File: src/rtl/lcd_spi_writer.sv
// Shifts one 9-bit {dc, payload} word out over 4-wire SPI (mode 0, MSB first), then pulses wr_done.
// Optional macro LCD_SPI_CS_KEEP_EN holds lcd_cs_n low across a continuous en_write burst.
module lcd_spi_writer #(
    parameter int unsigned CLK_DIV    = 2,
    parameter int unsigned GAP_CYCLES = 3
) (
    input  logic       sys_clk,
    input  logic       sys_rst_n,
    input  logic       en_write,
    input  logic [8:0] data,
    output logic       wr_done,
    output logic       busy,
    output logic       lcd_cs_n,
    output logic       lcd_dc,
    output logic       lcd_sclk,
    output logic       lcd_mosi
);
    localparam int unsigned GapW = (GAP_CYCLES > 1) ? $clog2(GAP_CYCLES) : 1;

    if (CLK_DIV < 1 || CLK_DIV > 255) begin : gen_bad_clk_div
        $error("lcd_spi_writer: CLK_DIV must be 1..255");
    end
    if (GAP_CYCLES < 2) begin : gen_bad_gap
        $error("lcd_spi_writer: GAP_CYCLES must be >= 2");
    end

    typedef enum logic [2:0] {
        StIdle,
        StSetup,
        StShift,
        StHold,
        StDone,
        StGap
    } state_e;

    state_e          state_q, state_d;
    logic [7:0]      div_q, div_d;
    logic [2:0]      bit_q, bit_d;
    logic [GapW-1:0] gap_q, gap_d;
    logic [6:0]      shadow_q, shadow_d;
    logic            wr_done_q, wr_done_d;
    logic            busy_q, busy_d;
    logic            cs_n_q, cs_n_d;
    logic            dc_q, dc_d;
    logic            sclk_q, sclk_d;
    logic            mosi_q, mosi_d;

    logic tick;
    logic fall_tick;
    logic gap_last;
    logic capture;

    assign tick      = (div_q == 8'(CLK_DIV - 1));
    assign fall_tick = tick && sclk_q;
    assign gap_last  = (gap_q == GapW'(GAP_CYCLES - 1));
    // A GAP ending with en_write still high captures straight away for back-to-back bursts.
    assign capture   = en_write && ((state_q == StIdle) || ((state_q == StGap) && gap_last));

    always_ff @(posedge sys_clk or negedge sys_rst_n) begin
        if (!sys_rst_n) begin
            state_q   <= StIdle;
            div_q     <= 8'd0;
            bit_q     <= 3'd0;
            gap_q     <= '0;
            shadow_q  <= 7'd0;
            wr_done_q <= 1'b0;
            busy_q    <= 1'b0;
            cs_n_q    <= 1'b1;
            dc_q      <= 1'b0;
            sclk_q    <= 1'b0;
            mosi_q    <= 1'b0;
        end else begin
            state_q   <= state_d;
            div_q     <= div_d;
            bit_q     <= bit_d;
            gap_q     <= gap_d;
            shadow_q  <= shadow_d;
            wr_done_q <= wr_done_d;
            busy_q    <= busy_d;
            cs_n_q    <= cs_n_d;
            dc_q      <= dc_d;
            sclk_q    <= sclk_d;
            mosi_q    <= mosi_d;
        end
    end

    always_comb begin
        state_d  = state_q;
        div_d    = 8'd0;
        bit_d    = bit_q;
        gap_d    = '0;
        shadow_d = shadow_q;
        case (state_q)
            StIdle: begin
                if (en_write) state_d = StSetup;
            end
            StSetup: begin
                div_d = tick ? 8'd0 : div_q + 8'd1;
                if (tick) state_d = StShift;
            end
            StShift: begin
                div_d = tick ? 8'd0 : div_q + 8'd1;
                if (fall_tick) begin
                    // 3-bit counter wraps 7 -> 0 on the last falling tick, ending the word.
                    bit_d = bit_q + 3'd1;
                    if (bit_q == 3'd7) begin
                        state_d = StHold;
                    end else begin
                        shadow_d = {shadow_q[5:0], 1'b0};
                    end
                end
            end
            StHold: begin
                div_d = tick ? 8'd0 : div_q + 8'd1;
                if (tick) state_d = StDone;
            end
            StDone: begin
                state_d = StGap;
            end
            StGap: begin
                gap_d = gap_q + GapW'(1);
                if (gap_last) begin
                    gap_d   = '0;
                    state_d = en_write ? StSetup : StIdle;
                end
            end
            default: begin
                state_d = StIdle;
            end
        endcase
        if (capture) begin
            shadow_d = data[6:0];
            bit_d    = 3'd0;
        end
    end

    always_comb begin
        wr_done_d = 1'b0;
        busy_d    = busy_q;
        cs_n_d    = cs_n_q;
        dc_d      = dc_q;
        sclk_d    = sclk_q;
        mosi_d    = mosi_q;
        if (capture) begin
            busy_d = 1'b1;
            cs_n_d = 1'b0;
            dc_d   = data[8];
            mosi_d = data[7];
            sclk_d = 1'b0;
        end else begin
            case (state_q)
                StShift: begin
                    if (tick) begin
                        sclk_d = ~sclk_q;
                        if (sclk_q && bit_q != 3'd7) mosi_d = shadow_q[6];
                    end
                end
                StHold: begin
                    if (tick) begin
                        wr_done_d = 1'b1;
                        mosi_d    = 1'b0;
`ifdef LCD_SPI_CS_KEEP_EN
                        cs_n_d    = cs_n_q;
`else
                        cs_n_d    = 1'b1;
`endif
                    end
                end
                StGap: begin
                    if (gap_last) begin
                        busy_d = 1'b0;
                        cs_n_d = 1'b1;
                    end
                end
                default: begin
                end
            endcase
        end
    end

    assign wr_done  = wr_done_q;
    assign busy     = busy_q;
    assign lcd_cs_n = cs_n_q;
    assign lcd_dc   = dc_q;
    assign lcd_sclk = sclk_q;
    assign lcd_mosi = mosi_q;

    a_done_only_in_done : assert property (
        @(posedge sys_clk) disable iff (!sys_rst_n) wr_done_q |-> (state_q == StDone));
    a_idle_when_not_busy : assert property (
        @(posedge sys_clk) disable iff (!sys_rst_n) !busy_q |-> (state_q == StIdle));

endmodule
File: config.mk
export PLATFORM = ihp-sg13g2
export DESIGN_NAME = lcd_spi_writer
export DESIGN_NICKNAME = d
export VERILOG_FILES = /design/src/rtl/lcd_spi_writer.sv
export SDC_FILE = /design/constraint.sdc
export NUM_CORES = 1
export LEC_CHECK = 0
export ABC_CLOCK_PERIOD_IN_PS = 1880
export BUFFER_PORTS_ARGS = -buffer_cell sg13g2_buf_2
export CAP_MARGIN = 20
export CORE_MARGIN = 25
export CORE_UTILIZATION = 45
export CTS_BUF_LIST = sg13g2_buf_8
export CTS_CLUSTER_DIAMETER = 80
export DETAILED_ROUTE_END_ITERATION = 6
export PLACE_DENSITY = 0.69
export SETUP_SLACK_MARGIN = 0.2
export SLEW_MARGIN = 20
export SYNTH_ARGS = -nofsm -noshare
export SYNTH_HDL_FRONTEND = slang
export SYNTH_SLANG_ARGS = --single-unit
File: constraint.sdc
create_clock -name sys_clk -period 1.88 [get_ports sys_clk]
set_clock_uncertainty 0.05 [all_clocks]
set_input_delay 0.094 -clock sys_clk [delete_from_list [all_inputs] [get_ports sys_clk]]
set_output_delay 0.094 -clock sys_clk [all_outputs]
set_load 0.02 [all_outputs]
==> impl_metrics.json, run 1 <==
{
  "worst_pin_slew_ns": 0.385,
  "leakagePower_uw": 0.165,
  "timing.hold.worst.start": "data[0]",
  "postSynthNetCount": 158,
  "gate_count_of_the_mapped_netlist": 146,
  "num_tap_cells": 0,
  "critPathCaptureType": "flip-flop",
  "fp.dieW_um": 127,
  "path_class": "flip-flop to flip-flop",
  "route.detailed.wl_per_inst_um": 24.7,
  "timing.critical_path.arrival_ns": 1.49,
  "finalSetupTns_ns": 0,
  "grt_start_max_net_pins": 9,
  "post_layout_minimum_cycle_time_ns": 1.50,
  "tritoncts.num_buffers": 9,
  "initial_core_util": 0.486,
  "hold_violation_count_in_the_final_report": 0,
  "htree_levels": 3,
  "insertedDiodeCount": 0,
  "vdd_ir_drop_max_mv": 2.53,
  "clock_tree.buffer_depth": 2,
  "cts.clk_slew.worst_paths_ns": 0.02,
  "critPathSlowestCell": "or4_1",
  "drv_fanout": 0,
  "yosysWarnings": 1,
  "cp_cell_sequence": "or4_1 -> nor4_2 -> nand3_1 -> o21ai_1 -> buf_4 -> mux2_1",
  "post-route-util": 0.562,
  "cts_tree": "done",
  "place_congestion": 0.467,
  "core.rowCount": 19,
  "antenna_found_initial": 0,
  "clk_latency_worst_skew_pair_ns": 0.16,
  "drt.antenna.violating_nets": 0,
  "final-setup-viol-count": 0,
  "critical_path.reg2reg.startpoint": "div_q[4]$_DFF_PN0_",
  "synth_cell_types": 28,
  "finalNetCount": 190,
  "chipHeight_um": 127,
  "synth_seq_area_share": 0.537,
  "fillCellCount": 302,
  "p_per_area_nw_per_um2": 751,
  "via_count": 1093,
  "grt_pass1_wl_um": 7270,
  "synth_area_per_cell_um2": 18.1,
  "syn2layout_area_growth_pct": 15.6,
  "detailedRoute.firstIterationViolations": 66,
  "finalCritPeriodShare": 0.798,
  "dieArea_um2": 16100,
  "avgViaCountPerCell": 6.11,
  "maxCapViolations": 0,
  "groute.usage.overall": 0.0421,
  "final_wl_um": 4420,
  "hp-class": "input pin to flip-flop",
  "max_slew_margin": 0.846,
  "rsz_0062_raised_after_global_routing": "no",
  "most_frequent_standard_cell_in_the_layout_excluding_fill_and_tap_cells": "dfrbpq_1",
  "ios": 18,
  "worstPathRequired_ns": 1.87,
  "worst_hold_slack_ns": 0.0546,
  "critPathMaxStageDelay_ns": 0.23,
  "cts_sinks": 29,
  "layout-drive-gt1-share": 0.168,
  "commonest_cells_after_routing_fill_and_taps_aside": "29 x dfrbpq_1, 17 x nor2_1, 17 x buf_2",
  "mappedNetlistArea_um2": 2650,
  "router_iterations_before_antenna_repair": 4,
  "worst_setup_path_start_kind": "flip-flop",
  "hpwlAfterDp_um": 3370,
  "core_footprint_um2": 5450,
  "setup.reg_to_reg.worst_slack_ns": 0.38,
  "critical_path.max_fanout": 6,
  "post_detailed_route_drc_marker_count": 0,
  "final-max-slew-violation-count": 0,
  "postSynthRegisterBits": 29,
  "grt_pass1_vias": 1165,
  "outcome": "finished clean",
  "fmax_mhz": 667,
  "globalRoute.totalOverflow": 0,
  "port_buffers": 17,
  "cp-startpoint": "div_q[4]$_DFF_PN0_",
  "cts_root_buf": "buf_8"
}
-- final timing paths --
| path | endpoint | cells after the start |
|---|---|---|
| max | shadow_q[4]$_DFFE_PN0P_ | 6 |
| min | shadow_q[0]$_DFFE_PN0P_ | 3 |
| max reg2reg | shadow_q[4]$_DFFE_PN0P_ | 6 |
| min reg2reg | gap_q[0]$_DFF_PN0_ | 1 |
| max in group asynchronous | wr_done$_DFF_PN0_ | 3 |
| min in group asynchronous | shadow_q[2]$_DFFE_PN0P_ | 1 |
-- synth_stat cells (all sizes together) --
library cell,n,area (um2)
nor2b,4,36.3
nand4,2,21.8
and3,1,12.7
or2,1,9.07
buf,6,50.8
o21ai,13,118
nand3b,2,25.4
dfrbpq,29,1420
a22oi,2,21.7
nand3,6,54.4
a21oi,2,18.1
xnor2,4,58.1
xor2,6,87.1
nor4,3,43.5
and2,2,18.1
nor2,17,123
nand2,10,72.6
or4,1,14.5
mux2,14,254
inv,8,43.5
nand2b,4,41.7
or3,2,27.2
a21o,3,38.1
nor3,4,36.3
-- state kept, by name, indices dropped and copies added (netlist names) --
| signal | count |
|---|---|
| lcd_mosi | 1 |
| lcd_cs_n | 1 |
| shadow_q | 7 |
| lcd_sclk | 1 |
| wr_done | 1 |
| div_q | 8 |
| gap_q | 2 |
| bit_q | 3 |
| state_q | 3 |
| lcd_dc | 1 |
| busy | 1 |
-- kinds of logic after synthesis --
kind of cell    share of synthesized area
simple gates                        0.203
flops                               0.537
compound gates                     0.0740
mux                                0.0960
buf+inv                            0.0356
xor+xnor                           0.0548
-- power breakdown --
group	internal, uW	switching [uW]
Clock	355	177
Sequential	1100	103
Combinational	279	285
Total	1730	565
-- layout make-up --
cell class	instances	area, um2	area share
sequential	29	1420	0.464
clock buffer	9	212	0.0694
clock inverter	3	16.3	0.00534
timing repair buffer	27	234	0.0765
multi-input combinational	103	1130	0.370
inverter	8	43.5	0.0142
-- metrics by stage --
stage	cells	instance area [um2]	setup WS [ns]	power, uW
3_5_place_dp	166	2820	0.242	1760
3_3_place_gp	166	2820	0.303	1740
6_report	179	3060	0.380	2300
4_1_cts	178	3040	0.231	2300
2_1_floorplan	146	2650	0.430	1610
5_1_grt	179	3060	0.220	2420
-- worst max-delay path, delay by kind of cell, from the launching register on --
kind	cells	cell delay, ns
and+or+nand+nor	3	0.57
DFF	1	0.21
AOI/OAI and AO/OA	1	0.21
buffers and inverters	1	0.17
muxes	1	0.17
-- routing by layer --
layer   wire [um]  track usage  vias to the layer above
Metal3       1780       0.0598                        4
Metal5          0            0                        -
Metal2       2630        0.115                      501
Metal1          -            -                      588
Metal4         20            0                        0
-- what timing repair did --
action	CTS	global route
hold buffers	0	0
gates resized for setup	0	0
endpoints found under the setup margin	0	6
setup buffers	0	1
(Power assumes the default switching activity.)
==> run 2: changes to the inputs <==
- ABC_CLOCK_PERIOD_IN_PS: 1880 -> 1300
- PLACE_DENSITY: 0.69 -> 0.71
- clock period: 1.88 -> 1.3 ns (I/O delays scaled with it)
==> impl_metrics.json, run 2 (synthesis gave the netlist of run 1 again) <==
{
  "maxCapViolations": 0,
  "timing.critical_path.arrival_ns": 1.21,
  "place_congestion": 0.474,
  "final-max-slew-violation-count": 0,
  "antenna_found_initial": 0,
  "port_buffers": 17,
  "finalNetCount": 204,
  "finalCritPeriodShare": 0.933,
  "chipHeight_um": 127,
  "critPathCaptureType": "flip-flop",
  "rsz_0062_raised_after_global_routing": "yes",
  "drt.antenna.violating_nets": 0,
  "part_of_the_total_power_dissipated_in_combinational_logic": 0.270,
  "final_wl_um": 4470,
  "layout_top_registers": "div_q x8, shadow_q x7",
  "core_footprint_um2": 5450,
  "worstPathRequired_ns": 1.30,
  "avgViaCountPerCell": 5.99,
  "setup.reg_to_reg.worst_slack_ns": 0.09,
  "layout-drive-gt1-share": 0.207,
  "commonest_cells_after_routing_fill_and_taps_aside": "27 x dfrbpq_1, 20 x buf_1, 18 x buf_2",
  "hold_violation_count_in_the_final_report": 0,
  "dieArea_um2": 16100,
  "worst_hold_path.num_cells": 3,
  "leakagePower_uw": 0.162,
  "core.rowCount": 19,
  "insertedDiodeCount": 0,
  "router_iterations_before_antenna_repair": 4,
  "route.detailed.wl_per_inst_um": 23.2,
  "critical_path.max_fanout": 7,
  "syn2layout_area_growth_pct": 21.3,
  "post_detailed_route_drc_marker_count": 0,
  "grt_pass1_vias": 1235,
  "clock_tree.buffer_depth": 2,
  "cell_internal_pwr_uw": 2590,
  "grt_pass1_wl_um": 7490,
  "tritoncts.num_buffers": 9,
  "vdd_ir_drop_max_mv": 5.68,
  "clk_latency_worst_skew_pair_ns": 0.16,
  "worst_r2r_path_depth": 6,
  "via_count": 1157,
  "ios": 18,
  "power.clock.fraction": 0.224,
  "p_per_area_nw_per_um2": 1070,
  "num_tap_cells": 0,
  "fmax_mhz": 824,
  "worst_setup_path_start_kind": "flip-flop",
  "path_class": "flip-flop to flip-flop",
  "final-setup-viol-count": 0,
  "initial_core_util": 0.486,
  "globalRoute.totalOverflow": 0,
  "detailedRoute.firstIterationViolations": 74,
  "drv_fanout": 0,
  "timing.hold.worst.start": "data[0]",
  "post_layout_minimum_cycle_time_ns": 1.21,
  "regToRegEndpoint": "shadow_q[6]$_DFFE_PN0P_",
  "outcome": "finished clean",
  "switching_share": 0.244,
  "finalSetupTns_ns": 0,
  "cts.clk_slew.worst_paths_ns": 0.02,
  "hpwlAfterDp_um": 3330,
  "fp.dieW_um": 127,
  "max_slew_margin": 0.911,
  "cts_sinks": 29,
  "critical_path.reg2reg.startpoint": "state_q[0]$_DFFE_PN0P_",
  "largest_register_ffs": 8,
  "htree_levels": 3,
  "grt_start_max_net_pins": 9,
  "cp-startpoint": "state_q[0]$_DFFE_PN0P_",
  "most_frequent_standard_cell_in_the_layout_excluding_fill_and_tap_cells": "dfrbpq_1",
  "power.switching_uw": 837,
  "worst_pin_slew_ns": 0.223,
  "whs_endpoint": "shadow_q[0]$_DFFE_PN0P_",
  "share_seq_of_total_power": 0.506,
  "hp-class": "input pin to flip-flop",
  "worst_hold_slack_ns": 0.0281,
  "cts_root_buf": "buf_8",
  "groute.usage.overall": 0.0421,
  "cts_tree": "done",
  "top_register": "div_q"
}
[run 2: changes by cell type in the layout (fill, tap and decap cells not counted), sizes merged]
cell / delta
buf: +14
[run 2: metrics by stage]
stage | power, uW | worst slack, ns | instances | cell area [um2] | utilization
6_report | 3430 | 0.0870 | 193 | 3210 | 0.590
3_3_place_gp | 2540 | 0.0519 | 173 | 2870 | 0.528
3_5_place_dp | 2560 | 0.0280 | 173 | 2870 | 0.528
4_1_cts | 3440 | 0.0823 | 191 | 3190 | 0.585
5_1_grt | 3610 | -0.00284 | 193 | 3210 | 0.590
2_1_floorplan | 2330 | -0.128 | 146 | 2650 | -
[run 2: cell type report]
cell class / count / area, um2
clock buffer: 9 / 212
clock inverter: 3 / 16.3
fill: 279 / 2240
inverter: 8 / 43.5
multi-input combinational: 103 / 1150
sequential: 29 / 1420
timing repair buffer: 41 / 361
[run 2: layer usage]
layer | routed length [um] | GRT usage
Metal3 | 1860 | 0.0638
Metal4 | 130 | 0
Metal5 | 0 | 0
Metal2 | 2480 | 0.110
[run 2: how the worst max path moves through the flow]
stage                              end  slack, ns
4_1_cts        shadow_q[4]$_DFFE_PN0P_       0.08
3_5_place_dp   shadow_q[4]$_DFFE_PN0P_       0.03
3_3_place_gp   shadow_q[1]$_DFFE_PN0P_       0.05
6_report       shadow_q[6]$_DFFE_PN0P_       0.09
5_1_grt        shadow_q[6]$_DFFE_PN0P_     -0.003
2_1_floorplan  shadow_q[1]$_DFFE_PN0P_      -0.13
[run 2: what timing repair did]
action                     4_1_cts  5_1_grt
hold buffers                     0        0
gates resized for setup          9        2
setup endpoints to repair       17       21
pin swaps                        3        2
setup buffers                    6        2
[run 2: power by group through the flow]
| stage | Combinational (uW) | Sequential (uW) | Clock [uW] |
|---|---|---|---|
| 2_1_floorplan | 617 | 1710 | 0 |
| 4_1_cts | 920 | 1740 | 783 |
| 3_5_place_dp | 821 | 1740 | 0 |
| 5_1_grt | 1030 | 1760 | 817 |
| 3_3_place_gp | 803 | 1740 | 0 |
| 6_report | 926 | 1730 | 768 |
[run 2: worst max-delay path, cell delays in order, from the launching register on]
cell and delay [ns]:
dfrbpq_1 0.24, nand3b_1 0.14, o21ai_1 0.19, nand2_2 0.11
o21ai_1 0.06, buf_4 0.14, mux2_1 0.16
==> run 3: changes to the inputs <==
- ABC_CLOCK_PERIOD_IN_PS: 1300 -> 1200
- PLACE_DENSITY: 0.71 -> 0.69
- SLEW_MARGIN: 20 -> 25
- clock period: 1.3 -> 1.2 ns (I/O delays scaled with it)
==> impl_metrics.json, run 3 (synthesis gave the netlist of run 1 again) <==
{
  "outcome": "finished, violations left",
  "violations_in_the_final_reports": "negative setup slack",
  "most_frequent_standard_cell_in_the_layout_excluding_fill_and_tap_cells": "buf_1",
  "switching_share": 0.252,
  "hold_violation_count_in_the_final_report": 0,
  "dieArea_um2": 16100,
  "largest_register_ffs": 8,
  "p_per_area_nw_per_um2": 1150,
  "fp.dieW_um": 127,
  "preCtsSetupSlack_ns": -0.0454,
  "worst_pin_slew_ns": 0.234,
  "power.clock.fraction": 0.216,
  "final-max-slew-violation-count": 0,
  "port_buffers": 17,
  "tritoncts.num_buffers": 9,
  "part_of_the_total_power_dissipated_in_combinational_logic": 0.299,
  "post_detailed_route_drc_marker_count": 0,
  "commonest_cells_after_routing_fill_and_taps_aside": "29 x buf_1, 24 x dfrbpq_1, 22 x buf_2",
  "antenna_found_initial": 0,
  "setup_slack_ns": -0.0805,
  "share_seq_of_total_power": 0.485,
  "cts_root_buf": "buf_8",
  "cts_tree": "done",
  "worst_r2r_path_depth": 6,
  "route.detailed.wl_per_inst_um": 23.3,
  "power.switching_uw": 971,
  "hpwlAfterDp_um": 3530,
  "wirelength_metal2_um": 2810,
  "globalRoute.totalOverflow": 0,
  "worst_setup_path_start_kind": "flip-flop",
  "placed_cells_incl_taps": 185,
  "final_wl_um": 4830,
  "via_count": 1203,
  "place_congestion": 0.470,
  "final_area_um2": 3370,
  "worst_hold_path.num_cells": 3,
  "leakagePower_uw": 0.151,
  "regToRegEndpoint": "shadow_q[4]$_DFFE_PN0P_",
  "chipHeight_um": 127,
  "final-setup-viol-count": 13,
  "timing.critical_path.arrival_ns": 1.27,
  "drt.antenna.violating_nets": 0,
  "rsz_0062_raised_after_global_routing": "yes",
  "multiInputGateArea_um2": 1170,
  "dpl_cell_area_um2": 2970,
  "detailedRoute.firstIterationViolations": 80,
  "critPathCaptureType": "flip-flop",
  "core.rowCount": 19,
  "regArea_um2": 1430,
  "max_slew_margin": 0.907,
  "grt_start_max_net_pins": 9,
  "vdd_ir_drop_max_mv": 9.09,
  "setup.reg_to_reg.worst_slack_ns": -0.08,
  "core_footprint_um2": 5450,
  "post_layout_minimum_cycle_time_ns": 1.28,
  "timing.hold.worst.start": "data[0]",
  "path_class": "flip-flop to flip-flop",
  "top_register": "div_q",
  "groute.usage.overall": 0.0437,
  "hp-class": "input pin to flip-flop",
  "initial_core_util": 0.486,
  "critical_path.max_fanout": 7,
  "ios": 18,
  "router_iterations_before_antenna_repair": 4,
  "drv_fanout": 0,
  "clk_latency_worst_skew_pair_ns": 0.17,
  "avgViaCountPerCell": 5.81,
  "htree_levels": 3,
  "whs_endpoint": "shadow_q[0]$_DFFE_PN0P_",
  "critical_path.reg2reg.startpoint": "div_q[4]$_DFF_PN0_",
  "power.total_uw": 3860,
  "insertedDiodeCount": 0,
  "grt_pass1_wl_um": 7540,
  "finalNetCount": 218,
  "finalCritPeriodShare": 1.07,
  "worstPathRequired_ns": 1.19,
  "layout_top_registers": "div_q x8, shadow_q x7",
  "fillCellCount": 285,
  "syn2layout_area_growth_pct": 27.1,
  "routed-wl-metal4_um": 122,
  "final_cell_count_no_fill": 207,
  "cts_sinks": 29,
  "cts.clk_slew.worst_paths_ns": 0.02,
  "routed-wl-metal3_um": 1900,
  "layout-drive-gt1-share": 0.251,
  "num_tap_cells": 0,
  "grt_pass1_vias": 1218,
  "clock_tree.buffer_depth": 2,
  "cell_internal_pwr_uw": 2890,
  "maxCapViolations": 0,
  "fmax_mhz": 781
}
[run 3: how the worst max path moves through the flow]
stage	slack, ns	endpoint	startpoint	cells after the start
floorplan	-0.23	shadow_q[1]$_DFFE_PN0P_	div_q[4]$_DFF_PN0_	6
global placement	-0.01	shadow_q[1]$_DFFE_PN0P_	div_q[4]$_DFF_PN0_	6
detailed placement	-0.05	shadow_q[4]$_DFFE_PN0P_	div_q[4]$_DFF_PN0_	6
CTS	-0.04	shadow_q[4]$_DFFE_PN0P_	div_q[4]$_DFF_PN0_	6
global route	-0.17	shadow_q[4]$_DFFE_PN0P_	div_q[5]$_DFF_PN0_	6
finish	-0.08	shadow_q[4]$_DFFE_PN0P_	div_q[4]$_DFF_PN0_	6
[run 3: what timing repair did]
action	CTS	global route
hold buffers	0	0
endpoints found under the setup margin	21	23
gates resized for setup	4	18
hold endpoints to repair	0	0
pin swaps	6	7
setup buffers	4	6
[run 3: layer usage]
layer | track usage | vias up | share of wire
Metal1 | - | 648 | -
Metal2 | 0.119 | 531 | 0.58
Metal3 | 0.0624 | 24 | 0.39
Metal4 | 0 | 0 | 0.025
Metal5 | 0 | - | 0
[run 3: area by class of cell]
| cell class | count | area share |
|---|---|---|
| timing repair buffer | 55 | 0.147 |
| multi-input combinational | 103 | 0.347 |
| clock buffer | 9 | 0.0631 |
| sequential | 29 | 0.425 |
| inverter | 8 | 0.0135 |
| clock inverter | 3 | 0.00485 |
[run 3: power by group through the flow]
stage / registers [uW] / clock network (uW) / logic, uW
after global routing: 1900 / 894 / 1260
after global placement: 1860 / 0 / 940
after CTS: 1870 / 846 / 997
after floorplan: 1860 / 0 / 674
after detailed placement: 1870 / 0 / 966
final: 1870 / 833 / 1150
[run 3: critical path, stage by stage (launching register included)]
cell and delay [ns]:
dfrbpq_2 0.18, or4_1 0.21, nor4_2 0.15, nand3_1 0.14
o21ai_1 0.12, buf_4 0.14, mux2_1 0.17
[run 3: per-stage QoR]
step | setup TNS (ns) | utilization | hold slack [ns]
after global placement | -0.0775 | 0.546 | 0.187
final | -0.714 | 0.618 | 0.0155
after floorplan | -1.58 | - | 0.106
after global routing | -1.92 | 0.618 | 0.00604
after CTS | -0.222 | 0.595 | 0.00947
after detailed placement | -0.243 | 0.546 | 0.185
